`config.mk`:
```
export PLATFORM = ihp-sg13g2
export DESIGN_NAME = dpsram_rd_stream
export DESIGN_NICKNAME = d
export VERILOG_FILES = /design/src/rtl/llq_pkg.sv /design/src/rtl/rd_stream_fifo.sv /design/src/rtl/dpsram_rd_stream.sv
export SDC_FILE = /design/constraint.sdc
export NUM_CORES = 1
export LEC_CHECK = 0
export ABC_CLOCK_PERIOD_IN_PS = 3750
export BUFFER_PORTS_ARGS = -buffer_cell sg13g2_buf_2
export CAP_MARGIN = 20
export CORE_MARGIN = 24
export CORE_UTILIZATION = 56
export CTS_CLUSTER_SIZE = 4
export DETAILED_ROUTE_END_ITERATION = 6
export PLACE_DENSITY = 0.79
export SYNTH_ARGS = -nofsm -noshare
export SYNTH_HDL_FRONTEND = slang
export SYNTH_SLANG_ARGS = --single-unit
```
`constraint.sdc`:
```
create_clock -name clk -period 3.75 [get_ports clk]
set_clock_uncertainty 0.2 [all_clocks]
set_input_delay 0.1875 -clock clk [delete_from_list [all_inputs] [get_ports clk]]
set_output_delay 0.1875 -clock clk [all_outputs]
set_load 0.01 [all_outputs]
```
`src/rtl/llq_pkg.sv`:
```
// Shared types and small helpers for the dpsram read-stream front end.
package llq_pkg;
    localparam int DEF_W = 32;
    localparam int DEF_N = 128;

    typedef logic [$clog2(DEF_N)-1:0] addr_t;
    typedef logic [DEF_W-1:0]         data_t;

    // Pointer width for a circular buffer; a single-entry buffer still needs one bit.
    function automatic int ptr_w(input int depth);
        return (depth > 1) ? $clog2(depth) : 1;
    endfunction
endpackage

```
`src/rtl/rd_stream_fifo.sv`:
```
// Circular response buffer with a registered head output; depth need not be a power of two.
module rd_stream_fifo
    import llq_pkg::*;
#(
    parameter int W     = DEF_W,
    parameter int DEPTH = 3
) (
    input  logic                         clk,
    input  logic                         rst_n,
    input  logic                         push,
    input  logic [W-1:0]                 din,
    input  logic                         pop,
    output logic [W-1:0]                 dout,
    output logic                         full,
    output logic                         empty,
    output logic [$clog2(DEPTH+1)-1:0]   occ
);
    localparam int PW = ptr_w(DEPTH);
    localparam int OW = $clog2(DEPTH + 1);
    localparam logic [PW-1:0] LAST = PW'(DEPTH - 1);

    logic [W-1:0]  mem_reg [DEPTH];
    logic [PW-1:0] wr_ptr_reg, rd_ptr_reg, rd_ptr_next;
    logic [OW-1:0] occ_reg, occ_next;
    logic [W-1:0]  dout_reg, dout_next;

    function automatic logic [PW-1:0] ptr_inc(input logic [PW-1:0] p);
        return (p == LAST) ? '0 : p + PW'(1);
    endfunction

    assign full  = (occ_reg == OW'(DEPTH));
    assign empty = (occ_reg == '0);
    assign occ   = occ_reg;
    assign dout  = dout_reg;

    always_comb begin
        occ_next    = occ_reg;
        rd_ptr_next = pop ? ptr_inc(rd_ptr_reg) : rd_ptr_reg;
        if (push && !pop) begin
            occ_next = occ_reg + OW'(1);
        end else if (pop && !push) begin
            occ_next = occ_reg - OW'(1);
        end
        // Preload the next head; bypass the array when the entry being pushed becomes the head.
        dout_next = dout_reg;
        if (occ_next != '0) begin
            if (push && (wr_ptr_reg == rd_ptr_next)) begin
                dout_next = din;
            end else begin
                dout_next = mem_reg[rd_ptr_next];
            end
        end
    end

    always_ff @(posedge clk) begin
        if (push) begin
            mem_reg[wr_ptr_reg] <= din;
        end
    end

    always_ff @(posedge clk) begin
        if (!rst_n) begin
            wr_ptr_reg <= '0;
            rd_ptr_reg <= '0;
            occ_reg    <= '0;
            dout_reg   <= '0;
        end else begin
            wr_ptr_reg <= push ? ptr_inc(wr_ptr_reg) : wr_ptr_reg;
            rd_ptr_reg <= rd_ptr_next;
            occ_reg    <= occ_next;
            dout_reg   <= dout_next;
            assert (!(push && full));
            assert (!(pop && empty));
        end
    end
endmodule

```
`src/rtl/dpsram_rd_stream.sv`:
```
// Read-side front end for one dpsram port: credit-gated issue, 1-cycle capture, ordered response stream.
module dpsram_rd_stream
    import llq_pkg::*;
#(
    parameter int W     = DEF_W,
    parameter int N     = DEF_N,
    parameter int DEPTH = 3
) (
    input  logic                  clk,
    input  logic                  rst_n,
    input  logic                  req_vld,
    input  logic [$clog2(N)-1:0]  req_addr,
    output logic                  req_rdy,
    output logic                  sram_csn,
    output logic                  sram_wen,
    output logic                  sram_oen,
    output logic [$clog2(N)-1:0]  sram_a,
    output logic [W-1:0]          sram_di,
    input  logic [W-1:0]          sram_dout,
    output logic                  rsp_vld,
    output logic [W-1:0]          rsp_data,
    input  logic                  rsp_rdy
);
    localparam int AW = $clog2(N);
    localparam int OW = $clog2(DEPTH + 1);

    logic           inflight_reg;
    logic [AW-1:0]  a_hold_reg;
    logic           issue;
    logic           fifo_full, fifo_empty;
    logic [OW-1:0]  occ;
    logic           hold_chk_reg;
    logic [W-1:0]   data_chk_reg;

    // Credit uses registered terms only, so rsp_rdy never reaches req_rdy combinationally.
    assign req_rdy = rst_n && ((int'(occ) + int'(inflight_reg)) < DEPTH);
    assign issue   = req_vld && req_rdy;

    assign sram_csn = ~issue;
    assign sram_oen = ~issue;
    assign sram_wen = 1'b1;
    assign sram_di  = '0;
    assign sram_a   = issue ? req_addr : a_hold_reg;

    assign rsp_vld = ~fifo_empty;

    always_ff @(posedge clk) begin
        if (!rst_n) begin
            inflight_reg <= 1'b0;
            a_hold_reg   <= '0;
        end else begin
            inflight_reg <= issue;
            if (issue) begin
                a_hold_reg <= req_addr;
            end
        end
    end

    rd_stream_fifo #(
        .W     (W),
        .DEPTH (DEPTH)
    ) u_fifo (
        .clk   (clk),
        .rst_n (rst_n),
        .push  (inflight_reg),
        .din   (sram_dout),
        .pop   (rsp_vld && rsp_rdy),
        .dout  (rsp_data),
        .full  (fifo_full),
        .empty (fifo_empty),
        .occ   (occ)
    );

    // Checker state: remembers a stalled response so its data can be compared next cycle.
    always_ff @(posedge clk) begin
        if (!rst_n) begin
            hold_chk_reg <= 1'b0;
            data_chk_reg <= '0;
        end else begin
            hold_chk_reg <= rsp_vld && !rsp_rdy;
            data_chk_reg <= rsp_data;
            if (hold_chk_reg) begin
                assert (rsp_data == data_chk_reg);
            end
            assert (sram_wen);
            assert ((int'(occ) + int'(inflight_reg)) <= DEPTH);
            assert (!(inflight_reg && fifo_full));
        end
    end
endmodule
```
==> metrics.md, run 1 <==
| Metric | Value |
|---|---|
| Top post-synthesis cells by area | `dfrbpq_1 46%, mux2_1 20%, and2_1 4.4%` |
| Unique masters post-synth | `28` |
| Overall die height | `212 um` |
| Post-DRT Antenna Nets | `0` |
| Switching Fraction | `19.6%` |
| RSZ-0062 raised after global routing | `false` |
| Worst r2r path cells | `9` |
| Psw | `992 uW` |
| Worst Hold Class | `input pin to register` |
| WL Metal3 | `13000 um` |
| CP Capture Type | `primary output` |
| CTS tree | `built` |
| # fillers | `1133` |
| Worst slew margin | `77.5%` |
| Reg2reg start | `u_fifo.occ[1]` |
| Minimum clock period | `2170 ps` |
| PostCTS Resize Cnt | `0` |
| Most common cell after layout, fill and taps aside | `mux2_1` |
| P&R area growth vs syn | `24.2%` |
| Most frequent cells in the layout | `168 x mux2_1, 143 x tiehi, 142 x dfrbpq_1` |
| Syn_area_per_cell | `19.5 sq um` |
| Core Area | `0.0260 sq mm` |
| Metal2 wire length | `16800 um` |
| Worst-path fanout max | `8` |
| Hold worst-path end | `u_fifo.occ[1]` |
| DR pass1 iterations | `4` |
| Cells after synthesis | `772` |
| Initial DRC Count | `414` |
| Failing checks | `max-fanout violations` |
| Final-report setup violation count | `0` |
| Final Worst Setup Slack | `1580 ps` |
| Ys Warns | `1` |
| Pre-CTS setup slack | `1710 ps` |
| Initial antenna violation count | `0` |
| Worst-skew pair later-pin latency | `370 ps` |
| Hold buffer count at CTS | `46` |
| Post-synthesis sequential area ratio | `46.3%` |
| CTS sink cnt | `142` |
| Max-slew violation count | `0` |
| Total CTS buffers | `49` |
| Worst Path Arrival | `1780 ps` |
| Hold path start | `rsp_rdy` |
| Power Density | `271 mW/mm^2` |
| Highest clock rate | `461 MHz` |
| Worst-Margin Slew | `565 ps` |
| Worst hold path depth | `5` |
| Largest net degree at the start of global routing | `17` |
| Global placer's final weighted congestion | `0.526` |
| VDD IR max | `3740 uV` |
| Chip width | `212 um` |
| R2R Setup Slk | `1670 ps` |
| Clock buffer depth | `3` |
| Starting Density | `57.8%` |
| Max reg flops | `96` |
| Flop pwr share | `50.4%` |
| Synth top area share | `46.3%` |
| Clk pwr share | `36.3%` |
| Vias | `6668` |
| Diode count | `0` |
| Comb power frac | `13.3%` |
| Critical path class | `register to primary output` |
| Register bit total from synthesis | `142` |
| Post-synth top area cell | `dfrbpq_1` |
| Row count | `42` |
| Max-fanout violation count | `1` |
| Pint | `4.07 mW` |
| Die area | `0.0448 sq mm` |
| Core Util, Final | `71.8%` |
| Final wirelength | `31100 um` |
| Hold Vio Cnt, Final | `0` |
| Wire length per cell | `27.6 um` |
| Setup tns final | `0 ps` |
| Dpl hpwl | `22900 um` |
| Data required time of the worst path | `3360 ps` |
| Metal4 wirelength from detailed routing | `1220 um` |
| DRC violations left | `0` |
| Startpoint types | `register` |
| Max-cap violations | `0` |
| Port bufs | `85` |
| Synthesized area | `0.0150 sq mm` |
| Tapcell Cnt | `0` |
| Worst-path clk slew | `30 ps` |
| Status | `finished with violations` |
| Count of nets after finishing | `1157` |
| Post-CTS Setup Inserts | `0` |
| R2R Path End | `u_fifo.dout[21]` |
| Period utilization | `57.8%` |
| First-pass GRT wire length | `48300 um` |
| Leakage power | `605 nW` |
| Vias in the first global route | `6885` |
| H-tree level count | `5` |
| Grt total ovfl | `0` |
| Total GRT Usage | `9.25%` |
| Ratio of cells with drive above 1 in the final layout | `12.1%` |
| Io pins | `119` |
| CTS Root Cell | `buf_8` |
| Via density | `5.92` |
-- power groups by stage --
stage	logic, mW	clock network (mW)	registers (mW)
after floorplan	0.518	0	2.52
after global placement	0.610	0	2.56
after detailed placement	0.628	0	2.56
after CTS	0.667	1.84	2.55
after global routing	0.739	1.92	2.58
final	0.674	1.84	2.55
-- kinds of logic after synthesis --
kind of cell	after synthesis	synth area share, %
xor gates and xnor gates	3	0.290
AOI/OAI and AO/OA	175	13.0
other	2	0.0967
and+or+nand+nor	162	10.1
DFF	142	46.3
buffers and inverters	120	9.93
muxes	168	20.3
-- cell usage after synthesis --
master    number
nand3_1       32
mux2_1       168
buf_2         20
tielo          1
a21o_1        33
buf_8         15
o21ai_1       35
nand3b_1       1
buf_1         63
a22oi_1       34
or2_1          2
buf_16         7
nand4_1       32
inv_1          4
nor2b_2        1
and2_1        73
a21oi_1       40
a221oi_1      32
a21oi_2        1
nand2_1        4
xnor2_1        3
nor2_1         8
tiehi          1
nor3_1         4
nand2b_1       1
nor2b_1        4
dfrbpq_1     142
buf_4         11
-- layout make-up --
class,instances,area [sq um],area share [%]
Inverter,4,21.8,0.117
Clock buffer,49,1500,8.06
Multi-Input combinational cell,508,6550,35.1
Clock inverter,14,76.2,0.409
Tie cell,175,1270,6.81
Sequential cell,142,6960,37.3
Timing Repair Buffer,234,2270,12.2
-- worst max path at each step --
stage / from / to / slack, ps / cells past startpoint
after floorplan: u_fifo.occ[0] / u_fifo.dout[0] / 2390 / 7
after global placement: rsp_rdy / u_fifo.dout[8] / 1760 / 9
after detailed placement: inflight_reg / u_fifo.mem_reg[0][20] / 1710 / 5
after CTS: inflight_reg / sram_a[3] / 1600 / 7
after global routing: inflight_reg / sram_a[2] / 1470 / 7
final: inflight_reg / sram_a[2] / 1580 / 7
-- critical path, stage by stage (launching register included) --
cell and delay [ps]:
dfrbpq_1 250, buf_1 180, o21ai_1 180, and2_1 160, nand2_1 140, buf_1 190
mux2_1 200, buf_2 100
-- per-stage QoR --
step	instance area, sq um	hold slack (ps)	total power [mW]	std cells
5_1_grt	18700	125	5.23	1126
6_report	18700	89.1	5.06	1126
3_3_place_gp	16300	120	3.17	1017
3_5_place_dp	16300	122	3.19	1017
2_1_floorplan	16300	108	3.03	945
4_1_cts	18700	75.3	5.06	1126
-- routing by layer --
metal | share of wire, % | track usage (%) | vias to the layer above
Metal5 | 0 | 0 | -
Metal4 | 3.9 | 0.371 | 0
Metal3 | 42 | 14.1 | 198
Metal2 | 54 | 23.6 | 3044
Metal1 | - | - | 3426
Note: power is estimated with default switching activity, not from simulation.
==> run 2, diff against run 1 <==
--- a/config.mk
+++ b/config.mk
@@ -5,14 +5,15 @@
 export SDC_FILE = /design/constraint.sdc
 export NUM_CORES = 1
 export LEC_CHECK = 0
-export ABC_CLOCK_PERIOD_IN_PS = 3750
+export ABC_AREA = 1
+export ABC_CLOCK_PERIOD_IN_PS = 2300
 export BUFFER_PORTS_ARGS = -buffer_cell sg13g2_buf_2
 export CAP_MARGIN = 20
 export CORE_MARGIN = 24
 export CORE_UTILIZATION = 56
 export CTS_CLUSTER_SIZE = 4
 export DETAILED_ROUTE_END_ITERATION = 6
-export PLACE_DENSITY = 0.79
+export PLACE_DENSITY = 0.81
 export SYNTH_ARGS = -nofsm -noshare
 export SYNTH_HDL_FRONTEND = slang
 export SYNTH_SLANG_ARGS = --single-unit
==> constraint.sdc (replaced) <==
create_clock -name clk -period 2.3 [get_ports clk]
set_clock_uncertainty 0.2 [all_clocks]
set_input_delay 0.115 -clock clk [delete_from_list [all_inputs] [get_ports clk]]
set_output_delay 0.115 -clock clk [all_outputs]
set_load 0.01 [all_outputs]
==> run 2 against run 1 <==
Effect of this change:
- the run still ends with max-fanout violations unresolved
- hold slack worse by 4.4 ps
- sequential power up 62%
- critical path depth is 5 higher
- design area is 10% lower
- worst setup slack worse by 1500 ps
- wire length is 17% lower
- register-to-register slack worse by 1500 ps
- final cell count is 6.1% higher
- utilization increased by 3.8 points
- combinational power rose by 25%
- largest cell class unchanged
==> metrics.md, run 2 <==
| Metric | Value |
|---|---|
| Max reg flops | `96` |
| RSZ-0062 raised after global routing | `false` |
| Post-synthesis sequential area ratio | `54.6%` |
| Max-cap violations | `0` |
| Worst-Margin Slew | `370 ps` |
| Worst Path Arrival | `2220 ps` |
| R2R Path End | `u_fifo.dout[21]` |
| Row count | `39` |
| DRC violations left | `0` |
| Most frequent cells in the layout | `188 x nand2_1, 168 x o21ai_1, 143 x tiehi` |
| Setup tns final | `0 ps` |
| Critical path's slowest cell | `dlygate4sd3_1` |
| Hold worst-path end | `u_fifo.mem_reg[0][4]` |
| Synth cell count leaders | `188 x nand2_1, 168 x o21ai_1, 142 x dfrbpq_1` |
| Total CTS buffers | `49` |
| Chip width | `199 um` |
| Global placer's final weighted congestion | `0.575` |
| Metal4 wirelength from detailed routing | `734 um` |
| Highest clock rate | `460 MHz` |
| Initial DRC Count | `408` |
| Xor/xnor share of the synthesized area | `0.114%` |
| Clock buffer depth | `3` |
| Max-slew violation count | `0` |
| VDD IR max | `5180 uV` |
| Period utilization | `94.5%` |
| Overall die height | `199 um` |
| Ratio of cells with drive above 1 in the final layout | `14.6%` |
| Post-DRT Antenna Nets | `0` |
| Worst hold path depth | `2` |
| Main combinational cell family by area after synthesis | `simple AND/OR/NAND/NOR gates` |
| H-tree level count | `5` |
| Dpl hpwl | `18900 um` |
| Diode count | `0` |
| WL Metal3 | `10700 um` |
| Slowest stage delay, CP | `390 ps` |
| Worst slew margin | `85.3%` |
| Wire length per cell | `21.5 um` |
| DR pass1 iterations | `4` |
| Worst-path fanout max | `8` |
| Hold path start | `u_fifo.mem_reg[0][4]` |
| Final Worst Setup Slack | `127 ps` |
| Io pins | `119` |
| Ys Warns | `1` |
| Core Area | `0.0222 sq mm` |
| Data required time of the worst path | `2350 ps` |
| Leakage power | `462 nW` |
| Most common cell after layout, fill and taps aside | `nand2_1` |
| CTS tree | `built` |
| First-pass GRT wire length | `40400 um` |
| Status | `finished with violations` |
| Startpoint types | `register` |
| Mux contribution to synthesized area | `0%` |
| Cells after synthesis | `840` |
| Unique masters post-synth | `21` |
| Worst r2r path cells | `12` |
| WP buf/inv | `3` |
| Count of nets after finishing | `1226` |
| CP Capture Type | `register` |
| Top post-synthesis cells by area | `dfrbpq_1 55%, o21ai_1 12%, nand2_1 11%` |
| Post-synth top area cell | `dfrbpq_1` |
| Final wirelength | `25700 um` |
| # fillers | `981` |
| Grt total ovfl | `0` |
| Failing checks | `max-fanout violations` |
| Compound-Gate Fraction of Synth Area | `16.7%` |
| Cell with the most instances after synthesis | `nand2_1` |
| Minimum clock period | `2170 ps` |
| Cell family with most CP delay | `buffers and inverters` |
| Die area | `0.0395 sq mm` |
| Starting Density | `57.3%` |
| Syn_area_per_cell | `15.2 sq um` |
| Initial antenna violation count | `0` |
| CTS sink cnt | `142` |
| Hold Vio Cnt, Final | `0` |
| Post-CTS Setup Inserts | `0` |
| Vias in the first global route | `6173` |
| Critical path class | `register to register` |
| Pre-CTS setup slack | `516 ps` |
| Final-report setup violation count | `0` |
| Total GRT Usage | `8.89%` |
| Power Density | `472 mW/mm^2` |
| Worst Hold Class | `register to register` |
| Synth top area share | `54.6%` |
| Worst-skew pair later-pin latency | `370 ps` |
| Prevailing post-synth register cell | `dfrbpq_1` |
| Register bit total from synthesis | `142` |
| Post-synthesis simple-gate area fraction | `19.0%` |
| Max-fanout violation count | `1` |
| R2R Setup Slk | `130 ps` |
| Largest net degree at the start of global routing | `17` |
| Metal2 wire length | `14200 um` |
| P&R area growth vs syn | `31.8%` |
| Reg2reg start | `u_fifo.occ[1]` |
| CP cell instances | `nor2_2 > o21ai_1 > nand2_2 > nand2_1 > nand2_1 > nand3_1 > buf_1 > buf_1 > nor2_2 > a21oi_1 > a21oi_1 > dlygate4sd3_1` |
| CTS Root Cell | `buf_8` |
| Via density | `5.15` |
| Tapcell Cnt | `0` |
| Worst-path clk slew | `30 ps` |
| Port bufs | `85` |
| Vias | `6155` |
| Synthesized area | `0.0127 sq mm` |
| Min Hold Slack | `84.7 ps` |
## run 2: logic make-up (layout without fill, tap and decap cells)
family          count (synthesis)  after routing
other cells                     2            175
buf+inv                       154            336
compound gates                235            235
xor+xnor                        1              1
flops                         142            142
simple gates                  306            306
## run 2: repair_timing
action | in CTS | in global routing
endpoints found under the hold margin | 141 | 0
hold buffers | 44 | 0
endpoints found under the setup margin | 0 | 1
resized for setup | 0 | 1
## run 2: how the worst max path moves through the flow
| stage | start | endpoint | depth (start not counted) |
|---|---|---|---|
| 5_1_grt | u_fifo.occ[1] | u_fifo.dout[21] | 12 |
| 3_5_place_dp | u_fifo.occ[1] | u_fifo.dout[31] | 12 |
| 3_3_place_gp | u_fifo.occ[1] | u_fifo.dout[23] | 12 |
| 2_1_floorplan | u_fifo.occ[1] | u_fifo.dout[22] | 13 |
| 4_1_cts | u_fifo.occ[1] | u_fifo.dout[21] | 13 |
| 6_report | u_fifo.occ[1] | u_fifo.dout[21] | 12 |
## run 2: where the power goes
group,internal [mW],switching [mW]
Sequential,3.96,0.166
Clock,2.08,0.883
Combinational,0.354,0.486
## run 2: metrics by stage
| stage | total power [mW] | utilization (%) | std cells | instance area [sq um] |
|---|---|---|---|---|
| 3_5_place_dp | 4.91 | 65.2 | 1088 | 14500 |
| 3_3_place_gp | 4.87 | 65.2 | 1088 | 14500 |
| 6_report | 7.92 | 75.6 | 1195 | 16800 |
| 4_1_cts | 7.93 | 75.6 | 1195 | 16800 |
| 5_1_grt | 8.24 | 75.6 | 1195 | 16800 |
| 2_1_floorplan | 4.68 | - | 1013 | 14000 |
## run 2: metal layers
layer   GRT usage (%)  share of wire [%]  vias up
Metal2           23.3                 55     2707
Metal3           13.3                 42      136
Metal1              -                  -     3309
Metal4         0.0789                2.9        3
Metal5              0               0.11        -
## run 2: final cells by class
cell class / count / area (sq um) / area share [%]
Sequential cell: 142 / 6960 / 41.4
Multi-Input combinational cell: 542 / 4560 / 27.2
Timing Repair Buffer: 207 / 2060 / 12.3
Clock buffer: 49 / 1500 / 8.96
Tie cell: 175 / 1270 / 7.56
Inverter: 66 / 363 / 2.16
Clock inverter: 14 / 76.2 / 0.454
## run 2: tightest hold or removal path, cell delays in order, from the launching register on
cell	delay, ps
dfrbpq_1	170
nand2_1	40
o21ai_1	40
==> run 3, diff against run 2 <==
--- a/config.mk
+++ b/config.mk
@@ -5,7 +5,6 @@
 export SDC_FILE = /design/constraint.sdc
 export NUM_CORES = 1
 export LEC_CHECK = 0
-export ABC_AREA = 1
 export ABC_CLOCK_PERIOD_IN_PS = 2300
 export BUFFER_PORTS_ARGS = -buffer_cell sg13g2_buf_2
 export CAP_MARGIN = 20
@@ -13,7 +12,7 @@
 export CORE_UTILIZATION = 56
 export CTS_CLUSTER_SIZE = 4
 export DETAILED_ROUTE_END_ITERATION = 6
-export PLACE_DENSITY = 0.81
+export PLACE_DENSITY = 0.79
 export SYNTH_ARGS = -nofsm -noshare
 export SYNTH_HDL_FRONTEND = slang
 export SYNTH_SLANG_ARGS = --single-unit
==> run 3 against run 2 <==
Effect of this change:
- the run still ends with max-fanout violations unresolved
- die area rose by 13%
- fmax increased by 11%
- hold slack better by 40 ps
- critical endpoint is now sram_a[2]
- via count increased by 8.2%
- first-iteration DRC count decreased by 19%
- worst setup slack improved by 220 ps
==> metrics.md, run 3 (synthesis results as in run 1) <==
| Metric | Value |
|---|---|
| Core Area | `0.0260 sq mm` |
| Starting Density | `57.8%` |
| Worst-path clk slew | `20 ps` |
| Hold buffer count at CTS | `43` |
| Post-DRT Antenna Nets | `0` |
| Hold Vio Cnt, Final | `0` |
| Final std cells w/o fill | `1126` |
| Period utilization | `85.1%` |
| Max-slew violation count | `0` |
| Total chip power | `8.23 mW` |
| Chip width | `212 um` |
| Setup tns final | `0 ps` |
| DP Cell Count | `1020` |
| Dpl hpwl | `22600 um` |
| Worst Hold Class | `input pin to register` |
| RSZ-0062 raised after global routing | `false` |
| Worst Path Arrival | `1640 ps` |
| Highest clock rate | `511 MHz` |
| Post-DP Area | `0.0164 sq mm` |
| Switching Fraction | `19.4%` |
| P&R area growth vs syn | `24.2%` |
| Row count | `42` |
| First-pass GRT wire length | `48100 um` |
| Max-fanout violation count | `1` |
| Clk pwr share | `36.3%` |
| Vias in the first global route | `6975` |
| Post-route cell area | `0.0186 sq mm` |
| Pint | `6.63 mW` |
| Final Worst Setup Slack | `344 ps` |
| CTS tree | `built` |
| Via density | `5.91` |
| Comb power frac | `13.2%` |
| Worst hold path depth | `3` |
| Diode count | `0` |
| Clock buffer depth | `3` |
| Max-cap violations | `0` |
| Failing checks | `max-fanout violations` |
| Global placer's final weighted congestion | `0.528` |
| Port bufs | `85` |
| Max reg flops | `96` |
| Psw | `1.59 mW` |
| Final wirelength | `30400 um` |
| Post-CTS Setup Inserts | `0` |
| Min Hold Slack | `125 ps` |
| Core Util, Final | `71.7%` |
| Critical path class | `register to primary output` |
| Pre-CTS setup slack | `455 ps` |
| Tapcell Cnt | `0` |
| Worst slew margin | `83.0%` |
| Metal2 wire length | `16800 um` |
| Worst-Margin Slew | `425 ps` |
| DR pass1 iterations | `5` |
| Most frequent cells in the layout | `168 x mux2_1, 143 x tiehi, 142 x dfrbpq_1` |
| Leakage power | `600 nW` |
| Count of nets after finishing | `1157` |
| Minimum clock period | `1960 ps` |
| Power Density | `441 mW/mm^2` |
| Vias | `6660` |
| Total GRT Usage | `9.16%` |
| Metal4 wirelength from detailed routing | `643 um` |
| CTS sink cnt | `142` |
| Initial DRC Count | `329` |
| DRC violations left | `0` |
| Total CTS buffers | `49` |
| CP Capture Type | `primary output` |
| Final-report setup violation count | `0` |
| CTS Root Cell | `buf_8` |
| Flop pwr share | `50.5%` |
| Most common cell after layout, fill and taps aside | `mux2_1` |
| H-tree level count | `5` |
| Io pins | `119` |
| Startpoint types | `register` |
| Worst-skew pair later-pin latency | `370 ps` |
| Worst-path fanout max | `8` |
| Initial antenna violation count | `0` |
| PostCTS Resize Cnt | `0` |
| WL Metal3 | `12900 um` |
| Die area | `0.0448 sq mm` |
| VDD IR max | `7470 uV` |
| Worst r2r path cells | `7` |
| Grt total ovfl | `0` |
| Largest net degree at the start of global routing | `17` |
| Ratio of cells with drive above 1 in the final layout | `12.7%` |
| Overall die height | `212 um` |
| Status | `finished with violations` |
| Data required time of the worst path | `1990 ps` |
| Wire length per cell | `27.0 um` |
## run 3: cell count changes in the layout (fill, tap and decap cells not counted), moves of 24 or more
cell and delta:
mux2_1 +168, a221oi_1 +32, nand4_1 +31, nand2_1 -184, and2_1 +73, a21oi_1 -27
nor2_1 -41, nor2_2 -29, o21ai_1 -133, inv_1 -60, nand3_1 +24, a21o_1 +33
a22oi_1 +34
## run 3: worst max-delay path, stage by stage (launching register included)
cell and delay [ps]:
dfrbpq_1 240, buf_1 170, o21ai_1 120, and2_1 130, nand2_1 130, buf_1 180
mux2_1 200, buf_2 110
## run 3: power by group through the flow
stage	clock (mW)	sequential (mW)	combinational [mW]
2_1_floorplan	0	4.10	0.844
3_3_place_gp	0	4.16	0.996
3_5_place_dp	0	4.18	1.02
4_1_cts	3.01	4.15	1.08
5_1_grt	3.14	4.19	1.20
6_report	2.99	4.15	1.09
## run 3: final cells by class
cell class / instances / area (sq um)
Inverter: 4 / 21.8
Sequential cell: 142 / 6960
Timing Repair Buffer: 234 / 2260
Clock buffer: 49 / 1500
Clock inverter: 14 / 76.2
Multi-Input combinational cell: 508 / 6550
Fill cell: 1153 / 7340
Tie cell: 175 / 1270
## run 3: path summary, 6_finish.rpt
| kind | from | to | slack [ps] |
|---|---|---|---|
| setup reg to reg | u_fifo.occ[0] | u_fifo.dout[14] | 440 |
| hold / removal | sram_dout[20] | u_fifo.mem_reg[0][20] | 120 |
| hold reg to reg | u_fifo.mem_reg[0][24] | u_fifo.mem_reg[0][24] | 130 |
| setup / recovery | inflight_reg | sram_a[2] | 340 |
## run 3: routing by layer
metal	vias up	GRT usage [%]	share of wire [%]
Metal5	-	0	0.056
Metal4	3	0.0293	2.1
Metal3	136	13.8	42
Metal2	3095	23.9	55
Metal1	3426	-	-
